### src/rtl/br_pkg.sv
// Shared types and default sizing for the in-flight branch tracker.
package br_pkg;

  localparam int unsigned DEF_BR_DEPTH    = 4;
  localparam int unsigned DEF_ROB_TAG_LEN = 5;
  localparam int unsigned DEF_BR_TAG_W    = $clog2(DEF_BR_DEPTH);

  typedef logic [DEF_BR_TAG_W-1:0] br_tag_t;
  typedef logic [DEF_BR_DEPTH-1:0] br_mask_t;

  // older_mask records which live branches were already in flight at allocation
  typedef struct packed {
    logic                       valid;
    logic [DEF_ROB_TAG_LEN-1:0] rob_tag;
    br_mask_t                   older_mask;
  } br_entry_t;

  function automatic br_mask_t tag_onehot(br_tag_t tag);
    return br_mask_t'(1) << tag;
  endfunction

endpackage

### src/rtl/br_free_picker.sv
// Lowest-index free-slot priority encoder over a busy vector.
module br_free_picker
  import br_pkg::*;
#(
  parameter int unsigned WIDTH = DEF_BR_DEPTH,
  parameter int unsigned IDX_W = $clog2(WIDTH)
) (
  input  logic [WIDTH-1:0] busy,
  output logic [IDX_W-1:0] idx,
  output logic             none_free
);

  // Scan from the top so the lowest free index is the last one written.
  always_comb begin
    idx       = '0;
    none_free = 1'b1;
    for (int i = int'(WIDTH) - 1; i >= 0; i--) begin
      if (!busy[i]) begin
        idx       = IDX_W'(i);
        none_free = 1'b0;
      end
    end
  end

endmodule

### src/rtl/branch_tracker.sv
// Multi-branch tracker: tag allocation, correct-resolve clears and squash-mask recovery.
module branch_tracker
  import br_pkg::*;
#(
  parameter int unsigned BR_DEPTH    = DEF_BR_DEPTH,
  parameter int unsigned ROB_TAG_LEN = DEF_ROB_TAG_LEN,
  parameter int unsigned BR_TAG_W    = $clog2(BR_DEPTH)
) (
  input  logic                   clock,
  input  logic                   reset_n,
  input  logic                   alloc_req,
  input  logic [ROB_TAG_LEN-1:0] alloc_rob_tag,
  output logic                   alloc_ack,
  output logic [BR_TAG_W-1:0]    alloc_tag,
  output logic [BR_DEPTH-1:0]    live_mask,
  output logic                   branch_full,
  input  logic                   res_valid,
  input  logic [BR_TAG_W-1:0]    res_tag,
  input  logic                   res_mispredict,
  output logic                   resolve,
  output logic [BR_DEPTH-1:0]    resolve_mask,
  output logic                   kill,
  output logic [BR_DEPTH-1:0]    kill_mask,
  output logic [ROB_TAG_LEN-1:0] kill_rob_tag
);

  logic [BR_DEPTH-1:0]    valid_q, valid_n;
  logic [BR_DEPTH-1:0]    older_q [BR_DEPTH];
  logic [BR_DEPTH-1:0]    older_n [BR_DEPTH];
  logic [ROB_TAG_LEN-1:0] rob_q   [BR_DEPTH];
  logic [ROB_TAG_LEN-1:0] rob_n   [BR_DEPTH];

  logic                   none_free_c;
  logic [BR_TAG_W-1:0]    free_tag_c;
  logic                   res_hit_c;
  logic                   res_ok_c;
  logic                   res_bad_c;
  logic [BR_DEPTH-1:0]    res_onehot_c;
  logic [BR_DEPTH-1:0]    squash_c;

  br_free_picker #(
    .WIDTH (BR_DEPTH),
    .IDX_W (BR_TAG_W)
  ) u_free_picker (
    .busy      (valid_q),
    .idx       (free_tag_c),
    .none_free (none_free_c)
  );

  // A mispredict drops any same-cycle allocation: that branch is younger and gets refetched.
  assign alloc_ack = alloc_req & ~none_free_c & ~(res_valid & res_mispredict);
  assign alloc_tag = free_tag_c;
  assign live_mask = valid_q;

  // Resolution decode and squash set: the mispredicted branch plus every live younger one.
  always_comb begin
    res_onehot_c = BR_DEPTH'(1) << res_tag;
    res_hit_c    = res_valid & valid_q[res_tag];
    res_ok_c     = res_hit_c & ~res_mispredict;
    res_bad_c    = res_hit_c & res_mispredict;
    squash_c     = res_onehot_c;
    for (int j = 0; j < int'(BR_DEPTH); j++) begin
      if (valid_q[j] && older_q[j][res_tag]) begin
        squash_c[j] = 1'b1;
      end
    end
  end

  // Entry array next state.
  always_comb begin
    valid_n = valid_q;
    older_n = older_q;
    rob_n   = rob_q;

    if (res_ok_c) begin
      valid_n = valid_n & ~res_onehot_c;
      for (int j = 0; j < int'(BR_DEPTH); j++) begin
        older_n[j] = older_n[j] & ~res_onehot_c;
      end
    end

    if (res_bad_c) begin
      valid_n = valid_n & ~squash_c;
      for (int j = 0; j < int'(BR_DEPTH); j++) begin
        older_n[j] = older_n[j] & ~squash_c;
      end
    end

    // Tag comes from registered state; a branch resolving this cycle is not its own elder.
    if (alloc_ack) begin
      valid_n[free_tag_c] = 1'b1;
      older_n[free_tag_c] = valid_q & ~({BR_DEPTH{res_ok_c}} & res_onehot_c);
      rob_n[free_tag_c]   = alloc_rob_tag;
    end
  end

  // State and registered broadcast outputs.
  always_ff @(posedge clock) begin
    if (!reset_n) begin
      valid_q      <= '0;
      for (int i = 0; i < int'(BR_DEPTH); i++) begin
        older_q[i] <= '0;
        rob_q[i]   <= '0;
      end
      branch_full  <= 1'b0;
      resolve      <= 1'b0;
      resolve_mask <= '0;
      kill         <= 1'b0;
      kill_mask    <= '0;
      kill_rob_tag <= '0;
    end else begin
      valid_q      <= valid_n;
      for (int i = 0; i < int'(BR_DEPTH); i++) begin
        older_q[i] <= older_n[i];
        rob_q[i]   <= rob_n[i];
      end
      branch_full  <= &valid_n;
      resolve      <= res_ok_c;
      resolve_mask <= {BR_DEPTH{res_ok_c}} & res_onehot_c;
      kill         <= res_bad_c;
      kill_mask    <= {BR_DEPTH{res_bad_c}} & squash_c;
      kill_rob_tag <= res_bad_c ? rob_q[res_tag] : '0;
    end
  end

endmodule
### config.mk
export PLATFORM = asap7
export DESIGN_NAME = branch_tracker
export DESIGN_NICKNAME = d
export VERILOG_FILES = /design/src/rtl/br_pkg.sv /design/src/rtl/br_free_picker.sv /design/src/rtl/branch_tracker.sv
export SDC_FILE = /design/constraint.sdc
export NUM_CORES = 1
export LEC_CHECK = 0
export BUFFER_PORTS_ARGS = -buffer_cell BUFx2_ASAP7_75t_R
export CELL_PAD_IN_SITES_DETAIL_PLACEMENT = 0
export CELL_PAD_IN_SITES_GLOBAL_PLACEMENT = 2
export CORE_MARGIN = 1
export CORE_UTILIZATION = 37
export CORNER = BC
export CTS_CLUSTER_SIZE = 40
export DETAILED_ROUTE_END_ITERATION = 10
export PLACE_DENSITY = 0.9
export SYNTH_ARGS = -nofsm -noshare
export SYNTH_HDL_FRONTEND = slang
export SYNTH_SLANG_ARGS = --single-unit
### constraint.sdc
# times in ps, capacitances in fF
create_clock -name clock -period 235 [get_ports clock]
set_clock_uncertainty 15 [all_clocks]
set_input_delay 23.5 -clock clock [delete_from_list [all_inputs] [get_ports clock]]
set_output_delay 23.5 -clock clock [all_outputs]
set_load 5 [all_outputs]
== Word level (Yosys, flattened, before mapping) ==
Cells that the tools add are included.
Word-level totals
  word-level logic and storage cells: 97
  output and inout port bits: 23
  register bits after elaboration: 56
Operators by class
  mux-type cells: 39
  bitwise operators: 28
  magnitude comparators: 6
  shift-type cells: 1
  reduce and logical (&&, ||, !) cells: 8
Operators by type and width (count)
  4-bit AND: 13
  16-bit two-way mux: 3
  20-bit bitwise mux: 1
  16-bit bitwise mux: 1
  4-bit two-way mux: 4
  5-bit two-way mux: 3
  1-bit two-way mux: 14
  4-bit inverter: 3
  1-bit binary-select mux with 2-bit select: 5
  5-bit binary-select mux with 2-bit select: 1
  5-bit demux with 2-bit select: 1
  4-bit demux with 2-bit select: 1
  2-bit two-way mux: 4
  1-bit AND: 6
  3-bit greater-or-equal comparator, second input constant: 2
  1-bit logical AND: 6
  2-bit by 3-bit < comparator with 1-bit output, second input constant: 2
  2-bit inverter with 3-bit output: 2
  4-bit OR: 1
  4-bit AND reduction: 1
  1-bit by 2-bit << shifter with 4-bit output, first input constant: 1
  3-bit by 1-bit < comparator with 1-bit output, second input constant: 1
  1-bit inverter: 3
  1-bit demux with 2-bit select: 1
  2 further kinds: 2

== Logic depth before layout (Yosys ltp) ==
Gate-level depths: netlist of run 1.
  depth in word-level cells: 11
  depth in mapped cells: 9
  mapped depth without buffers: 6

== Hierarchy ==
A second synthesis of run 1 with hierarchy kept.
Unflattened totals
  cell total of the unflattened synthesis: 296
  area total of the unflattened synthesis: 37.004 um^2
By module, submodules not included
  branch_tracker: instances 1, cells an instance 290, sequential area each 15.163 um^2, area an instance 36.465 um^2
  br_free_picker: instances 1, cells an instance 6, sequential area each 0.000 um^2, area an instance 0.539 um^2

== Worst setup path after synthesis of run 1 ==
No wires, ideal clock.
  path type: reg-to-reg
  start: reg valid_q[1], in the netlist live_mask[1]
  end: reg branch_full
  data arrival time: 192.7 ps
  path buffers: 2
  setup slack: 12.0 ps
  setup time: 15.4 ps
  clock period less this slack: 223.0 ps
  cell stages (with the launch flop): 9
  path through: DFFHQNx1 INVx3 OA21x2 AO22x2 BUFx6f NAND2x2 AO32x1 BUFx3 AND4x2
Between the ends
  cells in the longest elaborated chain, start to end: 10
RTL lines
  start, declared: line branch_tracker.sv:27  | logic [BR_DEPTH-1:0] valid_q, valid_n;
  start signal, assigned: line branch_tracker.sv:112  | valid_q <= valid_n;
  1-bit binary-select mux with 2-bit select: line branch_tracker.sv:58  | res_hit_c = res_valid & valid_q[res_tag];
  1-bit two-way mux (not written as such): line branch_tracker.sv:58
  1-bit AND: line branch_tracker.sv:58
  1-bit AND: line branch_tracker.sv:59  | res_ok_c = res_hit_c & ~res_mispredict;
  4-bit two-way mux: line branch_tracker.sv:75  | if (res_ok_c) begin
  4-bit AND: line branch_tracker.sv:83  | valid_n = valid_n & ~squash_c;
  4-bit two-way mux: line branch_tracker.sv:82  | if (res_bad_c) begin
  4-bit OR (no line)
  4-bit two-way mux *: line branch_tracker.sv:90  | if (alloc_ack) begin
  4-bit AND reduction *: line branch_tracker.sv:117  | branch_full <= &valid_n;
  end signal, assigned: line branch_tracker.sv:117
  end, declared: line branch_tracker.sv:16  | output logic branch_full,
Every way passes the cells marked *; elsewhere a longest branch is shown, timed or not. The select of a mux whose other input is x is not followed.
A chain may end at the register's enable or synchronous reset.

== Worst setup path after layout of run 1 ==
  start: reg valid_q[0], in the netlist live_mask[0]
  end: out alloc_ack
Between the ends
  cells in the longest elaborated chain, start to end: 4
RTL lines
  1-bit two-way mux: line br_free_picker.sv:18  | if (!busy[i]) begin
  1-bit inverter: line branch_tracker.sv:51  | assign alloc_ack = alloc_req & ~none_free_c & ~(res_valid & res_mispredict);
  1-bit AND (2 in a row): line branch_tracker.sv:51
  end, declared: line branch_tracker.sv:13  | output logic alloc_ack,
Every way passes these cells.

==> results.cfg, run 1 <==
[detailed_routing]
first_pass_iters = 3
ant_nets = 0
route.m4.wl_um = 47
top_layer = M5
drt-m2-wl_um = 293
viasPerCell = 6.260
drt-total-wl_um = 702
m3WireLength_um = 331
wl_per_cell_um = 1.755
drtIter0Drc = 66
drc = 0
dr_total_vias = 2504

[sta]
period_share_pct = 98.12
fin_tns_setup_ps = 0
slew_headroom_pct = 83.47
maxSlewViolCount = 0
setup-violations-final = 0
fin_crit_ps = 230.6
holdWs_ps = 1.330
rsz0062_at_grt = false
clock.fmax_mhz = 4337
worstMarginPinSlew_ps = 52.89
final_hold_viol_count = 0

[pwr]
p_total_mw = 0.6691
pwr-share-clk_pct = 34.5
power.share.sequential_pct = 51.8
powerDensity_nw_per_um2 = 16140
ir_drop_v = 0.004027
leakage_nw = 26.42
p_switching_mw = 0.1687
pwr-share-comb_pct = 13.7
intPower_mw = 0.5004
sw_frac_of_total_pct = 25.21

[setup_path]
ff2ff_path_depth = 5
criticalPathCategory = flop to output port
ff2ff_setup_slack_ps = 30
r2r-end = rob_q[8]
crit_fanout = 15
endpoint_kind = output port
arrival_ps = 192
start_kind = flop
cp.required_ps = 197
r2r_start = live_mask[2]

[floorplanning]
coreArea_sq_um = 95.00
die-area_sq_um = 139.8
die_x_um = 11.83
initial_core_util_pct = 37.60
num_io_pins = 35
rows = 36
die_height_um = 11.83

[synth]
synth-main-ff-cell = DFFHQNx1
synth_cell_types = 30
syn_inst = 285
ys_async_sr_fraction_pct = 0
ys_seq_elements = 52
yosys_warnings = 1
syn_nets = 297
synthTopCellsByCount = DFFHQNx1, INVx1, OA211x2, NAND2x1, BUFx2
synth.most_common_cell = DFFHQNx1
synth.area.top_cells = DFFHQNx1, OA211x2, NAND2x1
synthesis.area_sq_um = 35.72
synth_largest_area_cell = DFFHQNx1
synth_top_area_share_pct = 42.45
ys_seq_area_share_pct = 42.45
syn_avg_cell_area_sq_um = 0.1253

[grt]
grt_first_pass_wirelength_um = 1072
grt-ovfl-total = 0
gr-usage-all-layers_pct = 6.195
grt_pass1_vias = 2210
grt_max_degree = 24

[flow_run]
cap_violations = 0

[worst_hold_path]
hold_path_end = older_q[13]
hold_start = alloc_req
hold-path-cell-count = 4
hold_class = input port to flop

[clock_tree]
h-tree-depth = 2
root_buffer = BUFx2
cts_post_setup_buffers_inserted = 0
worstSkewPairLatency_ps = 44
cts_tree = done
numClockSinks = 52
clkTransAtPathRegs_ps = 36
cts_made_buffers = 5
cts_buffer_depth = 2

[place]
placed_cell_area_sq_um = 39.44
port-buffer-count = 34
gp_routability_congestion = 0.5850
hpwl_um = 509

[finish]
multi_input_area_sq_um = 16.68
syn2layout_area_growth_pct = 16.08
fill_cells = 491
diodes = 0
fin_area_sq_um = 41.47
final_nets = 339
drive_gt1_share_pct = 43.60
utilization_pct = 43.65
seqCellArea_sq_um = 15.18

[status]
status = complete, no violations
cells by family (layout without fill, tap and decap cells):
family | Yosys count | in the layout | synth area share (%)
DFF | 52 | 52 | 42.45
and+or+nand+nor | 89 | 89 | 22.53
AOI/OAI and AO/OA | 78 | 78 | 24.16
buffers and inverters | 66 | 109 | 10.86
worst max-delay path by stage:
stage | from | to | slack, ps
finish | live_mask[0] | alloc_ack | 4
global route | live_mask[0] | alloc_ack | 0.5
CTS | live_mask[0] | alloc_ack | 3
detailed placement | res_tag[1] | branch_full | 28
global placement | res_tag[1] | branch_full | 27
floorplan | live_mask[1] | branch_full | 12
per-layer routing:
| layer | GRT usage, % | vias up |
|---|---|---|
| M1 | - | 1036 |
| M2 | 14.36 | 1314 |
| M3 | 11.94 | 123 |
| M4 | 1.745 | 31 |
| M5 | 2.319 | 0 |
| M6 | 0 | 0 |
| M7 | 0 | - |
registers in the layout (all words and copies together), names as in the netlist:
name          cells
kill              1
older_q          12
resolve_mask      4
resolve           1
kill_mask         4
live_mask         4
branch_full       1
kill_rob_tag      5
rob_q            20
per-stage QoR:
step,setup WS [ps],std cells
4_1_cts,2.890,399
6_report,4.414,400
2_1_floorplan,12.00,285
5_1_grt,0.4833,400
3_3_place_gp,27.44,380
3_5_place_dp,27.88,380
layout by cell type, fill, tap and decap left out:
cell type,count
BUFx12,1
INVx2,2
INVx6,1
AO21x1,15
AND3x1,16
OR4x1,4
AO221x1,2
OAI22x1,3
AO22x2,1
DFFHQNx1,51
NAND2x2,2
OA21x2,16
NAND2x1,25
OR3x1,8
BUFx3,10
BUFx4f,1
BUFx24,1
BUFx2,51
INVx1,40
AO32x1,2
AOI21x1,3
AND4x2,1
AND2x2,15
OR2x2,6
AOI22x1,1
OR5x1,1
INVx3,2
NOR2x1,9
OAI21x1,3
OA211x2,32
DFFHQNx2,1
AND4x1,2
power by group through the flow:
stage               sequential, mW  clock (mW)  combinational (mW)
floorplan                    0.359           0              0.0717
global placement             0.359           0              0.0869
detailed placement           0.359           0              0.0869
CTS                          0.347       0.231              0.0911
global route                 0.347       0.241              0.0956
finish                       0.347       0.231              0.0915
critical path: stages (launching register included):
cell	delay [ps]
DFFHQNx2	56
BUFx4f	25
OR4x1	30
AND3x1	15
BUFx2	19
timing repair:
action | 4_1_cts | 5_1_grt
endpoints found under the setup margin | 0 | 1
gates resized for setup | 0 | 2
hold endpoints to repair | 26 | 1
hold buffers | 11 | 1
cell type report:
type                    count  area share (%)
clock buffers               7           2.496
repair buffers             57           10.48
flip-flops and latches     52           36.60
multi-input cells         167           40.23
clock inverters             1          0.1758
well taps                  72           5.063
inverters                  44           4.958
Note: power is estimated with default switching activity, not from simulation.
==> inputs of run 2 (changes only) <==
--- a/config.mk
+++ b/config.mk
@@ -13,7 +13,8 @@
 export CORNER = BC
 export CTS_CLUSTER_SIZE = 40
 export DETAILED_ROUTE_END_ITERATION = 10
-export PLACE_DENSITY = 0.9
+export PLACE_DENSITY_LB_ADDON = 0.1
+export SLEW_MARGIN = 5
 export SYNTH_ARGS = -nofsm -noshare
 export SYNTH_HDL_FRONTEND = slang
 export SYNTH_SLANG_ARGS = --single-unit
==> run 2 against run 1 <==
Combinational power rose by 1%. Largest power group unchanged. Register-to-register slack got worse by 4 ps. Hold slack improved by 2.3 ps. Core utilization fell by 0.21 points. Cell count is 0.25% lower. Non-clock buffer count is 1 lower. Critical path depth did not move. Sequential share of layout area rose by 0.18 points. Count of clock-buffer cells in the layout unchanged.
==> results.cfg, run 2 (synthesized netlist as in run 1, its figures left out) <==
[floorplanning]
die_x_um = 11.83
die_height_um = 11.83
coreArea_sq_um = 95.00
initial_core_util_pct = 37.60
num_io_pins = 35
die-area_sq_um = 139.8
rows = 36

[finish]
final_nets = 338
seqCellArea_sq_um = 15.18
final_cell_mix = DFFHQNx1, BUFx2, INVx1
top_register = rob_q
fin_area_sq_um = 41.26
drive_gt1_share_pct = 43.43
syn2layout_area_growth_pct = 15.51
top_regs = rob_q: 20 flops, older_q: 12 flops, kill_rob_tag: 5 flops
largest_reg_flops = 20
fill_cells = 522
diodes = 0
multi_input_area_sq_um = 16.68

[detailed_routing]
drc = 0
drtIter0Drc = 58
drt-total-wl_um = 790
first_pass_iters = 4
viasPerCell = 6.346
ant_nets = 0
wl_per_cell_um = 1.980
dr_total_vias = 2532

[sta]
setup-violations-final = 0
fin_crit_ps = 227.2
clock.fmax_mhz = 4402
fin_tns_setup_ps = 0
slew_headroom_pct = 73.46
maxSlewViolCount = 0
layout_setup_ws_ps = 7.836
holdWs_ps = 3.672
worstMarginPinSlew_ps = 84.94
final_hold_viol_count = 0
rsz0062_at_grt = false
period_share_pct = 96.67

[place]
port-buffer-count = 34
preCtsSetupSlack_ps = 25.94
gp_routability_congestion = 0.5777
placed_cell_area_sq_um = 39.44
hpwl_um = 550.5

[pwr]
ir_drop_v = 0.005041
leakage_nw = 26.22
powerDensity_nw_per_um2 = 15740

[setup_path]
critPathLaunch = live_mask[0]
path_cells = BUFx4f > OR4x1 > AND3x1 > BUFx2
endpoint_kind = output port
r2r_start = live_mask[0]
cp.required_ps = 197
arrival_ps = 189
crit_fanout = 15
criticalPathCategory = flop to output port
start_kind = flop
critPathTopFamily = flip-flops
ff2ff_setup_slack_ps = 26
crit_slowest_cell = DFFHQNx2
worst-path-buf-inv = 2
max_stage_delay_ps = 56

[clock_tree]
numClockSinks = 52
root_buffer = BUFx2
cts_made_buffers = 5
h-tree-depth = 2
worstSkewPairLatency_ps = 44
clkTransAtPathRegs_ps = 36
cts_tree = done
cts_buffer_depth = 2

[flow_run]
cap_violations = 0

[status]
status = complete, no violations

[worst_hold_path]
hold_class = input port to flop
hold_start = res_mispredict

[grt]
grt-ovfl-total = 0
grt_pass1_vias = 2379
grt_first_pass_wirelength_um = 1221
grt_max_degree = 34
gr-usage-all-layers_pct = 7.104
[run 2: through the flow]
stage	cells	power [mW]	utilization (%)
2_1_floorplan	285	0.4305	-
6_report	399	0.6495	43.43
4_1_cts	399	0.6535	43.39
5_1_grt	399	0.6675	43.43
3_5_place_dp	380	0.4482	41.51
3_3_place_gp	380	0.4485	41.51
[run 2: routing by layer]
metal	GRT usage, %	routed length [um]	part of all wire (%)	vias to the layer above
M1	-	-	-	1034
M7	0	0	0	-
M4	2.035	47	5.9	22
M5	2.078	22	2.8	0
M3	13.13	352	45	102
M6	0	0	0	0
M2	17.59	368	47	1374
[run 2: worst paths after layout]
check / end / depth (start not counted)
min: resolve / 3
min reg2reg: older_q[0] / 1
max reg2reg: branch_full / 6
max: alloc_ack / 4
[run 2: worst register-to-register path, stage delays in order, from the launching register on]
cell	delay, ps
DFFHQNx2	54
INVx6	10
OA21x2	23
AO22x2	30
NAND2x2	20
AO32x1	23
AND4x2	26
[run 2: timing repair]
action,in CTS,in global routing
hold buffers,11,0
setup endpoints to repair,0,1
hold endpoints to repair,16,0
setup buffers,0,0
gates resized for setup,0,2
[run 2: power by group]
part	leakage (nW)	switching, mW	internal, mW
logic	16.8	0.0532	0.0396
clock network	0.799	0.114	0.0956
registers	8.59	0.00382	0.343
total	26.2	0.171	0.478
[run 2: area by class of cell]
cell class	instances	area share [%]
repair buffers	56	10.35
flip-flops and latches	52	36.78
clock inverters	1	0.2473
well taps	72	5.088
clock buffers	7	2.120
multi-input cells	167	40.42
inverters	44	4.982
==> inputs of run 3 (changes only) <==
--- a/config.mk
+++ b/config.mk
@@ -8,7 +8,7 @@
 export BUFFER_PORTS_ARGS = -buffer_cell BUFx2_ASAP7_75t_R
 export CELL_PAD_IN_SITES_DETAIL_PLACEMENT = 0
 export CELL_PAD_IN_SITES_GLOBAL_PLACEMENT = 2
-export CORE_MARGIN = 1
+export CORE_MARGIN = 2.5
 export CORE_UTILIZATION = 37
 export CORNER = BC
 export CTS_CLUSTER_SIZE = 40
==> constraint.sdc (replaced) <==
# times in ps, capacitances in fF
create_clock -name clock -period 220 [get_ports clock]
set_clock_uncertainty 15 [all_clocks]
set_input_delay 22 -clock clock [delete_from_list [all_inputs] [get_ports clock]]
set_output_delay 22 -clock clock [all_outputs]
set_load 5 [all_outputs]
==> run 3 against run 2 <==
Highest routed layer unchanged. Die area up 57%. Sequential share of layout area is 1.5 points lower. First-iteration DRC count is 3.4% higher.
==> results.cfg, run 3 (synthesized netlist as in run 1, its figures left out) <==
[status]
status = complete, no violations

[finish]
final_cell_mix = BUFx2, DFFHQNx1, INVx1
final_common_cell = BUFx2
utilization_pct = 46.55
drive_gt1_share_pct = 46.67
diodes = 0
syn2layout_area_growth_pct = 20.37
stdcell_count = 415
final_nets = 356
top_register = rob_q
largest_reg_flops = 20
top_regs = rob_q: 20 flops, older_q: 12 flops, kill_rob_tag: 5 flops

[clock_tree]
root_buffer = BUFx2
cts_buffer_depth = 2
numClockSinks = 52
worstSkewPairLatency_ps = 46
h-tree-depth = 2
clkTransAtPathRegs_ps = 40
cts_tree = done
cts_made_buffers = 5

[place]
gp_routability_congestion = 0.5420
dp.cells = 388
port-buffer-count = 34
preCtsSetupSlack_ps = 20.13
hpwl_um = 615.7

[floorplanning]
die_x_um = 14.83
rows = 35
coreArea_sq_um = 92.36
initial_core_util_pct = 38.67
num_io_pins = 35
die-area_sq_um = 219.8
die_height_um = 14.83

[pwr]
ir_drop_v = 0.005086
pwr-share-clk_pct = 33.0
intPower_mw = 0.5172
leakage_nw = 27.98
sw_frac_of_total_pct = 27.28
p_switching_mw = 0.1940
powerDensity_nw_per_um2 = 16540
power.share.sequential_pct = 52.1
pwr-share-comb_pct = 14.9

[setup_path]
endpoint_kind = output port
max_stage_delay_ps = 46
critPathTopFamily = buffers and inverters
start_kind = flop
crit_fanout = 5
crit_slowest_cell = DFFHQNx1
arrival_ps = 176
worst-path-buf-inv = 3
criticalPathCategory = flop to output port
cp.required_ps = 183
path_cells = BUFx3 > INVx1 > AO21x1 > AND2x2 > BUFx2

[sta]
worstMarginPinSlew_ps = 44.01
clock.fmax_mhz = 4699
fin_crit_ps = 212.8
final_hold_viol_count = 0
setup-violations-final = 0
holdWs_ps = 5.404
rsz0062_at_grt = false
period_share_pct = 96.74
fin_tns_setup_ps = 0
slew_headroom_pct = 86.25
layout_setup_ws_ps = 7.181
maxSlewViolCount = 0

[detailed_routing]
wl_per_cell_um = 1.978
drtIter0Drc = 60
route.m4.wl_um = 62
drc = 0
m3WireLength_um = 372
first_pass_iters = 4
drt-total-wl_um = 821
viasPerCell = 6.210
drt-m2-wl_um = 365
dr_total_vias = 2577
ant_nets = 0

[grt]
grt-ovfl-total = 0
gr-usage-all-layers_pct = 4.373
grt_pass1_vias = 2255
grt_max_degree = 21
grt_first_pass_wirelength_um = 1255

[flow_run]
cap_violations = 0

[worst_hold_path]
hold_class = input port to flop
## run 3: power by group through the flow
stage | clock (mW) | combinational (mW) | sequential (mW)
after floorplan | 0 | 0.0766 | 0.383
after CTS | 0.240 | 0.107 | 0.370
after global routing | 0.248 | 0.111 | 0.372
after detailed placement | 0 | 0.0989 | 0.384
after global placement | 0 | 0.0990 | 0.384
final | 0.235 | 0.106 | 0.371
## run 3: worst paths after layout
kind / end / from / cells after the start / slack [ps]
worst min register to register: older_q[0] / older_q[0] / 1 / 24
worst min-delay path: resolve_mask[1] / res_tag[0] / 4 / 5
worst max-delay path: alloc_tag[0] / live_mask[2] / 5 / 7
worst max register to register: kill_rob_tag[0] / live_mask[1] / 6 / 10
## run 3: layout make-up
| class | count | area [sq um] |
|---|---|---|
| multi-input combinational | 167 | 16.68 |
| clock buffer | 6 | 0.8019 |
| tap | 70 | 2.041 |
| timing repair buffer | 74 | 5.788 |
| sequential | 52 | 15.19 |
| fill | 503 | 49.37 |
| inverter | 44 | 2.056 |
| clock inverter | 2 | 0.4374 |
## run 3: timing repair
action,CTS,global route
setup buffers,2,1
hold buffers,17,0
hold endpoints to repair,36,0
endpoints found under the setup margin,1,2
gates resized for setup,1,0
## run 3: per-layer routing
metal,track usage (%),part of all wire (%),vias up
M5,1.032,2.4,0
M4,1.504,7.6,20
M7,0,0,-
M1,-,-,1070
M3,8.205,45,135
M6,0,0,0
M2,10.48,44,1352
## run 3: through the flow
stage | total power [mW] | cell area [sq um]
after floorplan | 0.4600 | 35.74
after global placement | 0.4831 | 40.33
after detailed placement | 0.4830 | 40.33
after CTS | 0.7175 | 43.00
after global routing | 0.7309 | 43.00
final | 0.7113 | 43.00
## run 3: tightest hold or removal path: cells and delay by family
family	cells	cell delay, ps
AND/OR/NAND/NOR	1	12
buffers and inverters	3	45
